## config.mk

```make
export PLATFORM = ihp-sg13g2
export DESIGN_NAME = updown_mod_counter
export DESIGN_NICKNAME = d
export VERILOG_FILES = /design/src/rtl/updown_mod_counter.sv
export SDC_FILE = /design/constraint.sdc
export NUM_CORES = 1
export LEC_CHECK = 0
export BUFFER_PORTS_ARGS = -buffer_cell sg13g2_buf_4
export CORE_AREA = 18 18 81 84
export DETAILED_ROUTE_END_ITERATION = 10
export DIE_AREA = 0 0 99 102
export HOLD_SLACK_MARGIN = 0.1
export PLACE_DENSITY = 0.49
export SETUP_SLACK_MARGIN = 0.05
export SLEW_MARGIN = 10
export SYNTH_ARGS = -nofsm -noshare
export SYNTH_HDL_FRONTEND = slang
export SYNTH_SLANG_ARGS = --single-unit
```

## constraint.sdc

```tcl
create_clock -name i_clk -period 2.78 [get_ports i_clk]
set_input_delay 0.695 -clock i_clk [delete_from_list [all_inputs] [get_ports i_clk]]
set_output_delay 0.695 -clock i_clk [all_outputs]
set_load 0.02 [all_outputs]
```

## src/rtl/updown_mod_counter.sv

```systemverilog
// ---------------------------------------------------------------------------------------------
// updown_mod_counter
//   Synchronous up/down modulo counter, range 0..MODULUS-1, single clock domain.
//   Supports count enable, direction, wrap or saturate at the limits, synchronous clear,
//   clamped parallel load, and a combinational terminal count for cascading.
//
// Ports
//   i_clk        sole clock, all registers update on its rising edge
//   i_rst        synchronous active-high reset
//   i_en         count enable
//   i_up_dn      direction: 1 = up, 0 = down
//   i_sat_mode   0 = wrap at the limits, 1 = saturate at the limits
//   i_clr        synchronous clear to zero
//   i_load       synchronous parallel load (clamped to MODULUS-1)
//   i_load_val   value for load
//   o_q          current count (registered)
//   o_tc         terminal count, combinational from q/en/up_dn; drives a downstream en
//   o_wrap_pulse registered one-cycle pulse, high while the wrapped value is on o_q
//   o_sat_hit    registered sticky flag: a count was blocked at a limit
// ---------------------------------------------------------------------------------------------
module updown_mod_counter #(
  parameter int unsigned WIDTH   = 4,
  parameter int unsigned MODULUS = 16
) (
  input  logic             i_clk,
  input  logic             i_rst,
  input  logic             i_en,
  input  logic             i_up_dn,
  input  logic             i_sat_mode,
  input  logic             i_clr,
  input  logic             i_load,
  input  logic [WIDTH-1:0] i_load_val,
  output logic [WIDTH-1:0] o_q,
  output logic             o_tc,
  output logic             o_wrap_pulse,
  output logic             o_sat_hit
);

  if (MODULUS < 2 || MODULUS > (1 << WIDTH)) begin : g_bad_modulus
    $error("updown_mod_counter: MODULUS must satisfy 2 <= MODULUS <= 2**WIDTH");
  end

  localparam logic [WIDTH-1:0] MaxVal = WIDTH'(MODULUS - 1);

  logic [WIDTH-1:0] r_q;
  logic             r_wrap_pulse;
  logic             r_sat_hit;

  logic [WIDTH-1:0] w_q_next;
  logic             w_wrap_next;
  logic             w_sat_next;
  logic             w_at_max;
  logic             w_at_zero;
  logic [WIDTH-1:0] w_load_clamped;

  assign w_at_max       = (r_q == MaxVal);
  assign w_at_zero      = (r_q == '0);
  // Out-of-range load values clamp so q can never hold a code above MaxVal.
  assign w_load_clamped = (i_load_val > MaxVal) ? MaxVal : i_load_val;

  // Priority below reset: clr > load > en. Wrap pulse defaults low so it lasts one cycle.
  always_comb begin
    w_q_next    = r_q;
    w_wrap_next = 1'b0;
    w_sat_next  = r_sat_hit;
    if (i_clr) begin
      w_q_next   = '0;
      w_sat_next = 1'b0;
    end else if (i_load) begin
      w_q_next   = w_load_clamped;
      w_sat_next = 1'b0;
    end else if (i_en) begin
      if (i_up_dn) begin
        if (!w_at_max) begin
          w_q_next = r_q + WIDTH'(1);
        end else if (i_sat_mode) begin
          w_sat_next = 1'b1;
        end else begin
          w_q_next    = '0;
          w_wrap_next = 1'b1;
        end
      end else begin
        if (!w_at_zero) begin
          w_q_next = r_q - WIDTH'(1);
        end else if (i_sat_mode) begin
          w_sat_next = 1'b1;
        end else begin
          w_q_next    = MaxVal;
          w_wrap_next = 1'b1;
        end
      end
    end
  end

  always_ff @(posedge i_clk) begin
    if (i_rst) begin
      r_q          <= '0;
      r_wrap_pulse <= 1'b0;
      r_sat_hit    <= 1'b0;
    end else begin
      r_q          <= w_q_next;
      r_wrap_pulse <= w_wrap_next;
      r_sat_hit    <= w_sat_next;
    end
  end

  assign o_q          = r_q;
  assign o_wrap_pulse = r_wrap_pulse;
  assign o_sat_hit    = r_sat_hit;
  // Zero-latency terminal count so a cascaded stage advances on the same edge.
  assign o_tc         = i_en & ((i_up_dn & w_at_max) | (~i_up_dn & w_at_zero));

endmodule

```

## ihp-sg13g2_excerpts/config.mk

```make
# Some lines of ihp-sg13g2/config.mk
# The design's config.mk overrides what is set with ?=.
export DONT_USE_CELLS += \
sg13g2_lgcp_1 \
sg13g2_sighold \
sg13g2_slgcp_1 \
sg13g2_dfrbp_2
export MIN_ROUTING_LAYER    ?= Metal2
export MAX_ROUTING_LAYER    ?= Metal5
```

## ihp-sg13g2_excerpts/tech.lef

```lef
# Some lines of ihp-sg13g2/lef/sg13g2_tech.lef
LAYER Metal2
  TYPE ROUTING ;
  DIRECTION VERTICAL ;
  PITCH 0.48 ;
  WIDTH 0.20 ;
END Metal2
LAYER Metal3
  TYPE ROUTING ;
  DIRECTION HORIZONTAL ;
  PITCH 0.42 ;
  WIDTH 0.20 ;
END Metal3
LAYER Metal4
  TYPE ROUTING ;
  DIRECTION VERTICAL ;
  PITCH 0.48 ;
  WIDTH 0.20 ;
END Metal4
LAYER Metal5
  TYPE ROUTING ;
  DIRECTION HORIZONTAL ;
  PITCH 0.42 ;
  WIDTH 0.20 ;
END Metal5
# Some lines of ihp-sg13g2/lef/sg13g2_stdcell.lef
SITE CoreSite
  CLASS CORE ;
  SIZE 0.48 BY 3.78 ;
END CoreSite
```

## ihp-sg13g2_excerpts/setRC.tcl

```tcl
# Some lines of ihp-sg13g2/setRC.tcl
# kohm/um and pF/um, for estimates until the routed wires are extracted.
set_layer_rc -layer Metal2 -resistance 2.53519E-03 -capacitance 1.69121E-04
set_layer_rc -layer Metal3 -resistance 1.54329E-03 -capacitance 1.82832E-04
set_layer_rc -layer Metal4 -resistance 6.31424E-04 -capacitance 1.66454E-04
set_layer_rc -layer Metal5 -resistance 6.84051E-04 -capacitance 8.57431E-05
set_wire_rc -signal -resistance 2.07259E-03 -capacitance 1.73072E-04
set_wire_rc -clock -resistance 2.48603E-03 -capacitance 1.44812E-04
```

## ihp-sg13g2_excerpts/cells.lib

```liberty
/* Parts of the Liberty data used for synthesis and timing (excerpt, values as in the source).
   Cells: for some kinds of gate, the type with the most total area after synthesis of run 1. Some
   cells of the worst setup path after synthesis of run 1 are included. Some of that path's arcs
   have their delay table, in full. Of an arc's conditions, only those that set its delay on the
   path are kept. The other tables are samples, cut to their first index points. Everything else is
   left out. */
/* ihp-sg13g2/lib/sg13g2_stdcell_typ_1p20V_25C.lib */
library (sg13g2_stdcell_typ_1p20V_25C) {
  delay_model : table_lookup;
  capacitive_load_unit (1,pf);
  leakage_power_unit : "1pW";
  time_unit : "1ns";
  voltage_unit : "1V";
  nom_temperature : 25;
  nom_voltage : 1.2;
  operating_conditions (sg13g2_stdcell_typ_1p20V_25C) {
    process : 1;
    temperature : 25;
    voltage : 1.2;
  }
  lu_table_template (TIMING_DELAY_7x7ds1) {
    variable_1 : input_net_transition;
    variable_2 : total_output_net_capacitance;
  }
  power_lut_template (passive_POWER_7x1ds1) {
    variable_1 : input_transition_time;
  }
  cell (sg13g2_a22oi_1) {
    area : 10.8486;
    pin (Y) {
      direction : "output";
      function : "!((A1*A2)+(B1*B2))";
      timing () {
        related_pin : "A1";
        timing_sense : negative_unate;
        timing_type : combinational;
        when : "(A2 * B1)";
        cell_fall (TIMING_DELAY_7x7ds1) {
          index_1 ("0.0186, 0.0966, 0.174, 0.3294, 0.6408, 1.263, 2.5074");
          index_2 ("0.001, 0.0234, 0.039, 0.0648, 0.108, 0.18, 0.3");
          values ( \
            "0.0444888, 0.13967, 0.203851, 0.309468, 0.486088, 0.779738, 1.26916", \
            "0.0760862, 0.181709, 0.246306, 0.351995, 0.528418, 0.822452, 1.31172", \
            "0.0964667, 0.219119, 0.286968, 0.394017, 0.570446, 0.864198, 1.35382", \
            "0.125164, 0.278817, 0.357611, 0.473245, 0.653671, 0.947439, 1.43627", \
            "0.165257, 0.368365, 0.467166, 0.605635, 0.80794, 1.11461, 1.60538", \
            "0.218782, 0.495993, 0.626001, 0.805434, 1.05386, 1.40935, 1.93562", \
            "0.289321, 0.667657, 0.847273, 1.08691, 1.41549, 1.86299, 2.49097" \
          );
        }
      }
    }
    pin (A1) {
      direction : "input";
      capacitance : 0.00310361;
      rise_capacitance : 0.00308057;
      fall_capacitance : 0.00312665;
    }
    pin (A2) {
      direction : "input";
      capacitance : 0.00309569;
      rise_capacitance : 0.00314706;
      fall_capacitance : 0.00304433;
    }
    pin (B1) {
      direction : "input";
      capacitance : 0.00303787;
      rise_capacitance : 0.00317505;
      fall_capacitance : 0.0029007;
    }
    pin (B2) {
      direction : "input";
      capacitance : 0.00301539;
      rise_capacitance : 0.00307879;
      fall_capacitance : 0.002952;
    }
  }
  cell (sg13g2_and3_1) {
    area : 12.7008;
    cell_leakage_power : 146.662;
    pin (X) {
      direction : "output";
      function : "(A*B*C)";
      timing () {
        related_pin : "C";
        timing_sense : positive_unate;
        timing_type : combinational;
        cell_rise (TIMING_DELAY_7x7ds1) {
          index_1 ("0.0186, 0.0966, 0.174, 0.3294, 0.6408, 1.263, 2.5074");
          index_2 ("0.001, 0.0234, 0.039, 0.0648, 0.108, 0.18, 0.3");
          values ( \
            "0.102966, 0.178324, 0.22243, 0.294124, 0.413739, 0.612853, 0.944214", \
            "0.132, 0.208011, 0.252019, 0.323793, 0.443281, 0.642261, 0.973695", \
            "0.152779, 0.230248, 0.274508, 0.346346, 0.466001, 0.665074, 0.997022", \
            "0.18448, 0.264937, 0.309197, 0.381143, 0.500783, 0.699853, 1.03113", \
            "0.230182, 0.31692, 0.361601, 0.433694, 0.553215, 0.752401, 1.08406", \
            "0.288852, 0.39, 0.4359, 0.508476, 0.62829, 0.827051, 1.15799", \
            "0.366046, 0.489932, 0.541633, 0.617824, 0.73948, 0.938305, 1.27002" \
          );
        }
      }
    }
    pin (A) {
      direction : "input";
      capacitance : 0.00253572;
      rise_capacitance : 0.0025286;
      fall_capacitance : 0.00254283;
    }
    pin (B) {
      direction : "input";
      capacitance : 0.00251441;
      rise_capacitance : 0.00255653;
      fall_capacitance : 0.00247229;
    }
    pin (C) {
      direction : "input";
      capacitance : 0.00252248;
      rise_capacitance : 0.00257661;
      fall_capacitance : 0.00246835;
    }
  }
  cell (sg13g2_dfrbpq_1) {
    area : 48.9888;
    cell_leakage_power : 510.516;
    pin (Q) {
      direction : "output";
      function : "IQ";
    }
    pin (CLK) {
      direction : "input";
      capacitance : 0.00276968;
      rise_capacitance : 0.00296935;
      fall_capacitance : 0.00253673;
      internal_power () {
        rise_power (passive_POWER_7x1ds1) {
          index_1 ("0.0186, 0.0966, 0.174");
          values ( \
            "0.0110468, 0.0106605, 0.0106869" \
          );
        }
      }
    }
    pin (D) {
      direction : "input";
      capacitance : 0.00141962;
      rise_capacitance : 0.00140953;
      fall_capacitance : 0.00142972;
    }
    pin (RESET_B) {
      direction : "input";
      capacitance : 0.00508666;
      rise_capacitance : 0.00509659;
      fall_capacitance : 0.00507838;
    }
    ff (IQ,IQN) {
      clear : "RESET_B'";
      clocked_on : "CLK";
      next_state : "D";
    }
  }
  cell (sg13g2_inv_1) {
    area : 5.4432;
    cell_leakage_power : 63.0032;
    pin (Y) {
      direction : "output";
      function : "!(A)";
    }
    pin (A) {
      direction : "input";
      capacitance : 0.00286745;
      rise_capacitance : 0.0029192;
      fall_capacitance : 0.00281571;
    }
  }
  cell (sg13g2_nand2b_2) {
    area : 14.5152;
    pin (Y) {
      direction : "output";
      function : "!(!A_N*B)";
      timing () {
        related_pin : "A_N";
        timing_sense : positive_unate;
        timing_type : combinational;
        cell_fall (TIMING_DELAY_7x7ds1) {
          index_1 ("0.0186, 0.0966, 0.174, 0.3294, 0.6408, 1.263, 2.5074");
          index_2 ("0.001, 0.0468, 0.078, 0.1296, 0.216, 0.36, 0.6");
          values ( \
            "0.0842136, 0.188233, 0.254974, 0.364938, 0.548765, 0.855287, 1.36588", \
            "0.122387, 0.226631, 0.293458, 0.40356, 0.587554, 0.894106, 1.40512", \
            "0.148539, 0.254066, 0.320917, 0.431082, 0.615266, 0.92166, 1.43262", \
            "0.18721, 0.295218, 0.362141, 0.472347, 0.656424, 0.963047, 1.47398", \
            "0.240283, 0.354225, 0.421262, 0.53126, 0.715459, 1.02227, 1.53309", \
            "0.305728, 0.43165, 0.497936, 0.608675, 0.79228, 1.09934, 1.60973", \
            "0.386684, 0.53154, 0.601177, 0.71073, 0.894434, 1.20021, 1.71059" \
          );
        }
      }
    }
    pin (A_N) {
      direction : "input";
      capacitance : 0.00219968;
      rise_capacitance : 0.00223209;
      fall_capacitance : 0.00216728;
    }
    pin (B) {
      direction : "input";
      capacitance : 0.00561566;
      rise_capacitance : 0.00570838;
      fall_capacitance : 0.00552294;
    }
  }
  cell (sg13g2_nor3_1) {
    area : 9.072;
    cell_leakage_power : 95.0841;
    pin (Y) {
      direction : "output";
      function : "!(A+B+C)";
    }
    pin (A) {
      direction : "input";
      capacitance : 0.00301098;
      rise_capacitance : 0.00297013;
      fall_capacitance : 0.00305182;
    }
    pin (B) {
      direction : "input";
      capacitance : 0.00302226;
      rise_capacitance : 0.00301265;
      fall_capacitance : 0.00303188;
    }
    pin (C) {
      direction : "input";
      capacitance : 0.00289876;
      rise_capacitance : 0.00297618;
      fall_capacitance : 0.00282134;
    }
  }
  cell (sg13g2_o21ai_1) {
    area : 9.072;
    cell_leakage_power : 126.64;
    pin (Y) {
      direction : "output";
      function : "!((A1+A2)*B1)";
    }
    pin (A1) {
      direction : "input";
      capacitance : 0.00337155;
      rise_capacitance : 0.00346418;
      fall_capacitance : 0.00327892;
    }
    pin (A2) {
      direction : "input";
      capacitance : 0.0033406;
      rise_capacitance : 0.00352754;
      fall_capacitance : 0.00315366;
    }
    pin (B1) {
      direction : "input";
      capacitance : 0.00320963;
      rise_capacitance : 0.00329962;
      fall_capacitance : 0.00311964;
    }
  }
}
```

* Word level (Yosys, flattened, before mapping)
Index checks and enable logic that the tools add are counted.
Word-level totals: output and inout bits 7, word-level logic and storage cells 38, bits in registers 6
Cells by class: multiplexer cells 15, equal/unequal tests 4, bitwise gates (word level) 6, $add $sub $neg 2, reduce and logical (&&, ||, !) cells 8
Operators with widths (number):
- 4-bit 2-to-1 mux | 7
- 1-bit 2-to-1 mux | 8
- 4-bit != test (second input constant) | 2
- 3-bit AND reduction | 2
- 4-bit by 1-bit adder with 4-bit output (second input constant) | 1
- 4-bit == test (second input constant) | 1
- 4-bit zero test | 1
- 2-bit nonzero test | 2
- 4-bit OR reduction | 1
- 4-bit by 1-bit subtractor with 4-bit output (second input constant) | 1
- 1-bit AND | 3
- 3-bit OR reduction | 1
- 2-bit by 1-bit != test with 1-bit output (second input constant) | 1
- 1-bit NOT | 2
- 2-bit OR reduction | 1
- 1-bit bitwise OR | 1

* Longest topological paths before layout
Gate-level depths: netlist of run 1.
depth in word-level cells 5, depth in mapped cells 5, depth with buffers taken out 4

* Least setup slack after synthesis of run 1
Ideal clock, no wire load.
path type input -> output, start point input i_up_dn, end point output o_tc, path buffers 0, stages 4, data arrival time 1.161 ns, required time 2.085 ns, path slack 0.924 ns, cells stage by stage and3_1 a22oi_1 nand2b_2 inv_1
Between the ends: cells in the longest elaborated chain, start to end 4
RTL lines:
- start: declaration | line 28 | input logic i_up_dn,
- 1-bit NOT | line 111 | assign o_tc = i_en & ((i_up_dn & w_at_max) | (~i_up_dn & w_at_zero));
- 1-bit AND | line 111
- 1-bit bitwise OR * | line 111
- 1-bit AND * | line 111
- end: declaration | line 34 | output logic o_tc,
Mark *: on every way between the ends. The rest lies on a longest branch, timed or not.

* Worst setup path in the final report of run 1
Same ends and word-level chain as after synthesis.

* Cells and area after synthesis of run 1, for the excerpt's cell types
Instances and area:
- dfrbpq_1 | number 6, area of all instances 293.9 sq um
- nor3_1 | number 9, area of all instances 81.6 sq um
- and3_1 | number 4, area of all instances 50.8 sq um
- o21ai_1 | number 5, area of all instances 45.4 sq um
- inv_1 | number 7, area of all instances 38.1 sq um
- nand2b_2 | number 1, area of all instances 14.5 sq um
- a22oi_1 | number 1, area of all instances 10.8 sq um
- other types (20) | number 37, area of all instances 393.7 sq um
- all cells | number 70, area of all instances 928.9 sq um

* Slew, load and delay along the worst setup path after synthesis of run 1
Ideal clock, no wire load.
Launch: path type input -> output, input arrival 0.6950 ns
Arcs:
- and3_1 | arc C to X, transitions rise to rise, slew at the input 0.0000 ns, output load 0.0088 pF, cell delay 0.1222 ns
- a22oi_1 | arc A1 to Y, transitions rise to fall, slew at the input 0.0575 ns, output load 0.0112 pF, cell delay 0.1060 ns
- nand2b_2 | arc A_N to Y, transitions fall to fall, slew at the input 0.0966 ns, output load 0.0117 pF, cell delay 0.1468 ns
- inv_1 | arc A to Y, transitions fall to rise, slew at the input 0.0511 ns, output load 0.0200 pF, cell delay 0.0914 ns
End of the path: data arrival time 1.1613 ns, required time 2.0850 ns, path slack 0.9237 ns

==> results by group, run 1 <==
Drt
  – Routed WL per cell: about 21 um
  – DR pass1 iterations: 4
  – DR DRC count: 0
  – Final ANT Viol Nets: 0
  – Overall routed net length: 1980 um
  – Number of DRC markers in iteration 0: 70
  – Via density: 5.73
  – Vias post-DR: 550

Worst setup path
  – Critical Path Sink Type: output pin
  – R2R Setup Slk: approximately 1800 ps
  – Critical path buffer and inverter count: 3
  – FF-to-FF Start: o_q[0]
  – Crit Reg-Reg Endpoint: o_q[3]
  – Crit path launch: i_up_dn
  – Critical path, cell by cell: buf_4 -> and3_1 -> a22oi_1 -> nand2b_2 -> inv_1 -> buf_4
  – Worst Reg-to-Reg Cells: 4
  – WP data arrival: 1350 ps
  – Top delay family on crit path: simple AND/OR/NAND/NOR gates
  – Critical Path RT: 2090 ps
  – Worst Setup EP: o_tc
  – Slowest library cell on the worst path: nand2b_2
  – Cell mode on critical path: buf_4
  – Crit Path Category: in -> out
  – Delay of the slowest critical-path stage: 160 ps
  – Levels on crit path: 6
  – CP startpoint kind: primary input
  – Crit Path Max Fanout: 5

Die
  – Row cnt: 17
  – Initial Utilization: 0.232
  – Chip height: 102 um
  – TAP cells: 0
  – Core Box Area: 4010 um^2
  – Die X: 99 um
  – Die area: 10,100 um^2
  – Total I/O pin count: 18

Timing
  – Setup tns final: 0 ps
  – Min Tclk post-route: 2040 ps
  – Final Slew Violations: 0
  – Max-fanout violation count: 0
  – Final period util: 0.735
  – Setup Viol. Count Final: 0
  – Final Hold Fails: 0
  – RSZ-0062 raised after global routing: no
  – Worst clock skew: 0.156 ps
  – Max Fclk: roughly 500 MHz
  – Worst-Margin Slew: 164 ps
  – Final Hold Slack: 293 ps
  – Slew HR: 0.935

Status
  – Status: finished, final reports clean

Hold path
  – Hold depth: 2
  – Hold Path Class: reg -> reg

Pwr
  – Sequential power share: 0.605
  – Maximum VDD drop: ~0.88 mV
  – Pleak: ~180 nW
  – P_int: 0.162 mW
  – Power Density: 167 nW/um^2
  – Power share of the combinational group: 0.198
  – Tot Pwr: 0.205 mW
  – Sw frac: 0.208
  – Psw: 0.0425 mW
  – Clock share of power: 0.198

Final layout
  – Final net count: between 100 and 150
  – Most common cell after layout, fill and taps aside: buf_4
  – Final Instance Area: 1230 um^2
  – Commonest non-fill, non-tap cells in the layout: buf_4 (17), nor3_1 (9), nor2_1 (7), inv_1 (7)
  – Share of cells above drive strength 1: 0.260
  – Filler cells: 285
  – Fin util: 0.306
  – Area Growth Syn to Fin: 32.2%
  – # diodes: 0

Logic synthesis
  – Synth Warn #: 1
  – Distinct cell type count after synthesis: 27
  – Mapped Area: 929 um^2
  – Prevailing post-synth register cell: dfrbpq_1
  – Register bit total from synthesis: 6
  – Compound-Gate Fraction of Synth Area: 0.0898
  – Cell count after synthesis: 70
  – XOR/XNOR share of the synthesized area: 0.0156
  – Post-synthesis mux area share: 0
  – Sequential-to-total area share from yosys stat: 0.316
  – Main combinational cell family by area after synthesis: simple AND/OR/NAND/NOR gates
  – Simple-gate portion of the synthesized area: 0.486
  – Syn Area/Cell: 13.3 um^2

Clocking
  – Worst-Skew Late Latency: 140 ps
  – CTS hold repair buffers: 0
  – CTS Buf Count: 3
  – Root buffer cell: buf_2
  – CTS tree: done
  – # Post-CTS Setup Buffers: 0
  – TritonCTS Sinks: 6
  – H-tree level count: 1
  – CTS max path bufs: 2
  – Post-CTS Resized: 0
  – Worst-path clk slew: around 40 ps

GRT
  – First-pass GRT wire length: approximately 3300 um
  – Number of global-route vias before repair: between 500 and 600
  – Pin count of the biggest net entering global routing: 9
  – Initial antenna violation count: 0
  – Total track usage: 0.0304
  – Global-route congestion overflow total: 0

Place
  – I/O Buffers: 17
  – Gpl congestion: 0.493
  – Hpwl dp: 1660 um
  – Post-DP Area: 1200 um^2

Flow run
  – Max-cap violation count: 0
## final cells by class
class | count | area, um^2 | area share
clock buffer | 3 | 27.2 | 0.0222
inverter | 7 | 38.1 | 0.0310
sequential | 6 | 294 | 0.239
timing repair buffer | 21 | 276 | 0.225
tie | 6 | 43.5 | 0.0355
multi-input combinational | 53 | 550 | 0.448
## stage by stage
stage	worst slack, ps	std cells
after floorplan	924	75
after global placement	748	93
after detailed placement	741	93
after CTS	736	96
after global routing	663	96
final	737	96
## layer usage
metal   vias to the layer above  GRT usage  routed length, um  share of wire
Metal1                      300          -                  -              -
Metal2                      241     0.0719                998           0.50
Metal3                        9     0.0513                963           0.49
Metal4                        0          0                 18         0.0091
Metal5                        -          0                  0              0
## synth_stat cells, types with 2 or more instances
| cell | instances | area (um^2) |
|---|---|---|
| a21oi_1 | 3 | 27.2 |
| and3_1 | 4 | 50.8 |
| dfrbpq_1 | 6 | 294 |
| inv_1 | 7 | 38.1 |
| nand2_1 | 4 | 29.0 |
| nand3_1 | 3 | 27.2 |
| nand4_1 | 3 | 32.7 |
| nor2_1 | 7 | 50.8 |
| nor3_1 | 9 | 81.6 |
| nor4_1 | 2 | 21.8 |
| nor4_2 | 2 | 43.5 |
| o21ai_1 | 5 | 45.4 |
## sequential cells by signal, indices dropped and copies added (netlist names)
register	cells
o_wrap_pulse	1
o_sat_hit	1
o_q	4
## how the worst min path moves through the flow
stage                         start   endpoint  slack [ps]
after global placement    o_sat_hit  o_sat_hit         280
final                     o_sat_hit  o_sat_hit         290
after CTS                 o_sat_hit  o_sat_hit         300
after detailed placement  o_sat_hit  o_sat_hit         290
after global routing      o_sat_hit  o_sat_hit         340
after floorplan           o_sat_hit  o_sat_hit         320
## power by group through the flow
stage,Combinational (mW),Clock (mW),Sequential [mW]
3_3_place_gp,0.0408,0,0.125
4_1_cts,0.0406,0.0430,0.123
5_1_grt,0.0446,0.0485,0.124
3_5_place_dp,0.0405,0,0.125
2_1_floorplan,0.0213,0,0.127
6_report,0.0405,0.0404,0.124
## logic make-up after synthesis
family | count (synthesis)
buf+inv | 10
simple gates | 43
flops | 6
xor+xnor | 1
compound gates | 9
other cells | 1
## worst register-to-register path: stages (launching register included)
cell      delay (ps)
dfrbpq_1         270
and3_1           190
nand4_1          160
and3_1           130
nor4_2           120
Note: power is estimated with default switching activity, not from simulation.
==> inputs of run 2 (changes only) <==
Clock period 2.78 ns to 1.9 ns, I/O delays scaled along.
==> run 2 against run 1 <==
Clock skew about the same. Sequential power grew 46%. First-iteration DRC count down 30%. Critical path depth unchanged. Cell count unchanged. Worst setup slack lost 450 ps. Utilization did not move. Power rose by 47%. Critical endpoint unchanged.
==> results by group, run 2 (synthesis gave the netlist of run 1 again) <==
Status
  – Status: finished, final reports clean

Clocking
  – CTS hold repair buffers: 0
  – Root buffer cell: buf_2
  – CTS max path bufs: 2
  – Worst-path clk slew: 40 ps
  – Worst-Skew Late Latency: 140 ps
  – CTS tree: done
  – TritonCTS Sinks: 6
  – CTS Buf Count: 3
  – Post-CTS Resized: 0
  – H-tree level count: 1
  – # Post-CTS Setup Buffers: 0

Pwr
  – Sequential power share: 0.603
  – P_int: 0.237 mW
  – Sw frac: 0.210
  – Maximum VDD drop: 0.763 mV
  – Power Density: 244 nW/um^2
  – Tot Pwr: ~0.30 mW
  – Psw: 0.0631 mW
  – Pleak: 177 nW
  – Power share of the combinational group: 0.200
  – Clock share of power: 0.197

Place
  – Gpl congestion: approximately 0.5
  – I/O Buffers: 17
  – Hpwl dp: 1720 um
  – Setup WS pre-CTS: 296 ps
  – Dpl cells: 93
  – Post-DP Area: between 1000 and 1500 um^2

Timing
  – RSZ-0062 raised after global routing: no
  – Final period util: 0.848
  – Min Tclk post-route: 1610 ps
  – Max-fanout violation count: 0
  – Final Hold Fails: 0
  – Setup Viol. Count Final: 0
  – Final setup margin: about 290 ps
  – Setup tns final: 0 ps
  – Max Fclk: 621 MHz
  – Slew HR: 0.924
  – Worst-Margin Slew: 190 ps
  – Worst clock skew: approximately 0.38 ps
  – Final Slew Violations: 0
  – Final Hold Slack: 291 ps

GRT
  – First-pass GRT wire length: between 3000 and 4000 um
  – Initial antenna violation count: 0
  – Number of global-route vias before repair: 541
  – Pin count of the biggest net entering global routing: 9
  – Global-route congestion overflow total: 0
  – Total track usage: 0.0301

Worst setup path
  – FF-to-FF Start: o_q[0]
  – CP startpoint kind: primary input
  – Top delay family on crit path: simple AND/OR/NAND/NOR gates
  – Critical Path RT: around 1400 ps
  – Critical Path Sink Type: output pin
  – WP data arrival: 1140 ps
  – Cell mode on critical path: buf_4
  – Slowest library cell on the worst path: nand2b_2
  – Crit path launch: i_up_dn
  – R2R Setup Slk: between 800 and 900 ps
  – Delay of the slowest critical-path stage: 160 ps
  – Crit Reg-Reg Endpoint: o_q[3]
  – Critical path, cell by cell: buf_4 -> and3_1 -> a22oi_1 -> nand2b_2 -> inv_1 -> buf_4
  – Critical path buffer and inverter count: 3
  – Worst Reg-to-Reg Cells: 4
  – Crit Path Max Fanout: 5
  – Crit Path Category: in -> out

Drt
  – DR pass1 iterations: 4
  – Vias post-DR: 548
  – Via density: 5.71
  – Routed WL per cell: ~22 um
  – Final ANT Viol Nets: 0
  – DR DRC count: 0
  – Number of DRC markers in iteration 0: 49
  – Overall routed net length: between 2000 and 2500 um

Hold path
  – Hold path startpoint: o_sat_hit
  – Hold path endpoint: o_sat_hit
  – Hold depth: 2
  – Hold Path Class: reg -> reg

Final layout
  – Multi-input logic area: 550 um^2
  – Most common cell after layout, fill and taps aside: buf_4
  – Max reg flops: 4
  – Commonest non-fill, non-tap cells in the layout: buf_4 (17), nor3_1 (9), nor2_1 (7), inv_1 (7)
  – Final net count: 109
  – Non-Filler Instances: 96
  – Sequential cell area: 294 um^2
  – Filler cells: 288
  – Final Instance Area: about 1200 um^2
  – # diodes: 0
  – Fin util: 0.306
  – Share of cells above drive strength 1: 0.260
  – Area Growth Syn to Fin: 32.2%

Die
  – Initial Utilization: 0.232
  – TAP cells: 0
  – Row cnt: 17
  – Core Box Area: 4010 um^2
  – Die area: 10,100 um^2
  – Die X: 99 um
  – Total I/O pin count: 18
  – Chip height: 102 um

Flow run
  – Max-cap violation count: 0
[run 2: cell counts in the layout (fill, tap and decap cells not counted)]
Identical to the previous run, type by type.
[run 2: how the worst max path moves through the flow]
stage / slack, ps / to / cells past startpoint
floorplan: 480 / o_tc / 4
global placement: 310 / o_tc / 6
detailed placement: 300 / o_tc / 6
CTS: 290 / o_tc / 6
global route: 230 / o_tc / 6
finish: 290 / o_tc / 6
[run 2: layout make-up]
| class | instances | area share |
|---|---|---|
| Clock buffer | 3 | 0.0222 |
| Tie cell | 6 | 0.0355 |
| Timing Repair Buffer | 21 | 0.225 |
| Multi-Input combinational cell | 53 | 0.448 |
| Inverter | 7 | 0.0310 |
| Sequential cell | 6 | 0.239 |
[run 2: worst register-to-register path: stages (launching register included)]
cell and delay (ps):
dfrbpq_1 280, and3_1 190, nand4_1 160, and3_1 140, nor4_2 130
[run 2: power groups by stage]
| stage | clock (mW) | sequential, mW | combinational (mW) |
|---|---|---|---|
| 2_1_floorplan | 0 | 0.185 | 0.0312 |
| 3_3_place_gp | 0 | 0.183 | 0.0596 |
| 3_5_place_dp | 0 | 0.183 | 0.0598 |
| 4_1_cts | 0.0628 | 0.181 | 0.0601 |
| 5_1_grt | 0.0687 | 0.181 | 0.0653 |
| 6_report | 0.0590 | 0.181 | 0.0601 |
[run 2: layer usage]
metal,track usage,vias up,routed length (um)
Metal5,0,-,0
Metal4,0,0,12
Metal3,0.0524,2,1020
Metal2,0.0696,246,1060
Metal1,-,300,-
==> inputs of run 3 (changes only) <==
Clock period 1.9 ns to 1.5 ns, I/O delays scaled along.
==> run 3 against run 2 <==
Combinational power increased by 28%. Global-route usage up 0.17 points. Via count fell by 2.2%. Power grew 28%. Clock power increased by 33%. Register-to-register slack worse by 370 ps. Critical path type unchanged. Highest routed layer unchanged.
==> results by group, run 3 (synthesis gave the netlist of run 1 again) <==
Pwr
  – Power Density: 311 nW/um^2
  – Maximum VDD drop: 1.55 mV
  – Tot Pwr: 0.385 mW
  – Pleak: around 180 nW

Worst setup path
  – CP startpoint kind: primary input
  – Top delay family on crit path: simple AND/OR/NAND/NOR gates
  – Delay of the slowest critical-path stage: 150 ps
  – Critical path buffer and inverter count: 3
  – Cell mode on critical path: buf_4
  – Critical Path RT: 1120 ps
  – Critical path, cell by cell: buf_4 -> and3_1 -> a22oi_1 -> nand2b_2 -> inv_1 -> buf_4
  – Crit Path Max Fanout: 5
  – Slowest library cell on the worst path: and3_1
  – Critical Path Sink Type: output pin
  – WP data arrival: 970 ps
  – Crit Path Category: in -> out

Drt
  – Final ANT Viol Nets: 0
  – Number of DRC markers in iteration 0: 50
  – DR DRC count: 0
  – Routed WL per cell: 21.9 um
  – DR pass1 iterations: 4
  – Via density: 5.53
  – Overall routed net length: approximately 2100 um
  – Vias post-DR: 536

Clocking
  – CTS Buf Count: 3
  – CTS max path bufs: 2
  – # Post-CTS Setup Buffers: 0
  – TritonCTS Sinks: 6
  – Worst-Skew Late Latency: 150 ps
  – Worst-path clk slew: 40 ps
  – CTS tree: done
  – H-tree level count: 1
  – Root buffer cell: buf_2

Die
  – Initial Utilization: 0.232
  – Die area: between 10,000 and 15,000 um^2
  – TAP cells: 0
  – Row cnt: 17
  – Chip height: 102 um
  – Total I/O pin count: 18
  – Core Box Area: 4010 um^2
  – Die X: 99 um

Timing
  – Max-fanout violation count: 0
  – Final Slew Violations: 0
  – Setup tns final: 0 ps
  – Slew HR: 0.934
  – RSZ-0062 raised after global routing: no
  – Final Hold Fails: 0
  – Worst-Margin Slew: 165 ps
  – Final Hold Slack: around 290 ps
  – Setup Viol. Count Final: 0
  – Min Tclk post-route: 1350 ps
  – Worst clock skew: 5.08 ps
  – Final period util: 0.898
  – Max Fclk: 742 MHz
  – Final setup margin: 153 ps

Final layout
  – Share of cells above drive strength 1: 0.268
  – Non-Filler Instances: 97
  – Sequential cell area: 296 um^2
  – Max reg flops: 4
  – Area Growth Syn to Fin: 33.2%
  – Most common cell after layout, fill and taps aside: buf_4
  – Commonest non-fill, non-tap cells in the layout: buf_4 (17), nor3_1 (9), nor2_1 (7), inv_1 (7), tiehi (6)
  – Final net count: 110
  – Filler cells: 286
  – Multi-input logic area: ~550 um^2
  – # diodes: 0

Flow run
  – Max-cap violation count: 0

Hold path
  – Hold Path Class: reg -> reg

Place
  – I/O Buffers: 17
  – Dpl cells: 94
  – Gpl congestion: 0.474
  – Setup WS pre-CTS: 160 ps
  – Hpwl dp: approximately 1700 um

GRT
  – First-pass GRT wire length: 3430 um
  – GR Util Metal4: 0
  – Routing usage on Metal3: 0.0561
  – Metal2 usage: 0.0724
  – Initial antenna violation count: 0
  – Total track usage: 0.0318
  – Global route hottest layer: Metal2
  – Number of global-route vias before repair: around 540
  – Pin count of the biggest net entering global routing: 9
  – Global-route congestion overflow total: 0

Status
  – Status: finished, final reports clean
## run 3: cell types whose count changed in the layout (fill, tap and decap cells not counted)
cell,change
buf_1,+1
dfrbpq_2,+1
dfrbpq_1,-1
## run 3: per-stage QoR
stage / utilization / area [um^2]
after floorplan: - / 965
after global placement: 0.301 / 1210
after detailed placement: 0.301 / 1210
after CTS: 0.308 / 1240
after global routing: 0.309 / 1240
final: 0.309 / 1240
## run 3: layout make-up
type | count | area share
flip-flops and latches | 6 | 0.239
clock buffers | 3 | 0.0220
tie cells | 6 | 0.0352
repair buffers | 22 | 0.229
inverters | 7 | 0.0308
multi-input cells | 53 | 0.444
## run 3: what timing repair did
action,CTS,global route
setup endpoints to repair,0,1
hold buffers,0,0
gates resized for setup,0,1
## run 3: per-layer routing
layer   routed length (um)  part of all wire  vias up
Metal2                1070              0.50      225
Metal3                1020              0.48        8
Metal4                  39             0.018        0
Metal5                   0                 0        -
Metal1                   -                 -      303
## run 3: worst paths after layout
kind             start        end  slack (ps)  cells after the start
max            i_up_dn       o_tc         150                      6
min          o_sat_hit  o_sat_hit         290                      2
max reg2reg     o_q[2]     o_q[3]         500                      4
min reg2reg  o_sat_hit  o_sat_hit         290                      2
## run 3: report_power, final
group	internal [mW]	total [mW]	switching, mW
sequential	0.224	0.230	0.00607
combinational	0.0379	0.0768	0.0389
clock	0.0393	0.0782	0.0388
## run 3: worst reg2reg max path, stage by stage, from the launching register on
cell	delay, ps
dfrbpq_1	260
and3_1	170
nand4_1	180
and3_1	140
nor4_2	120
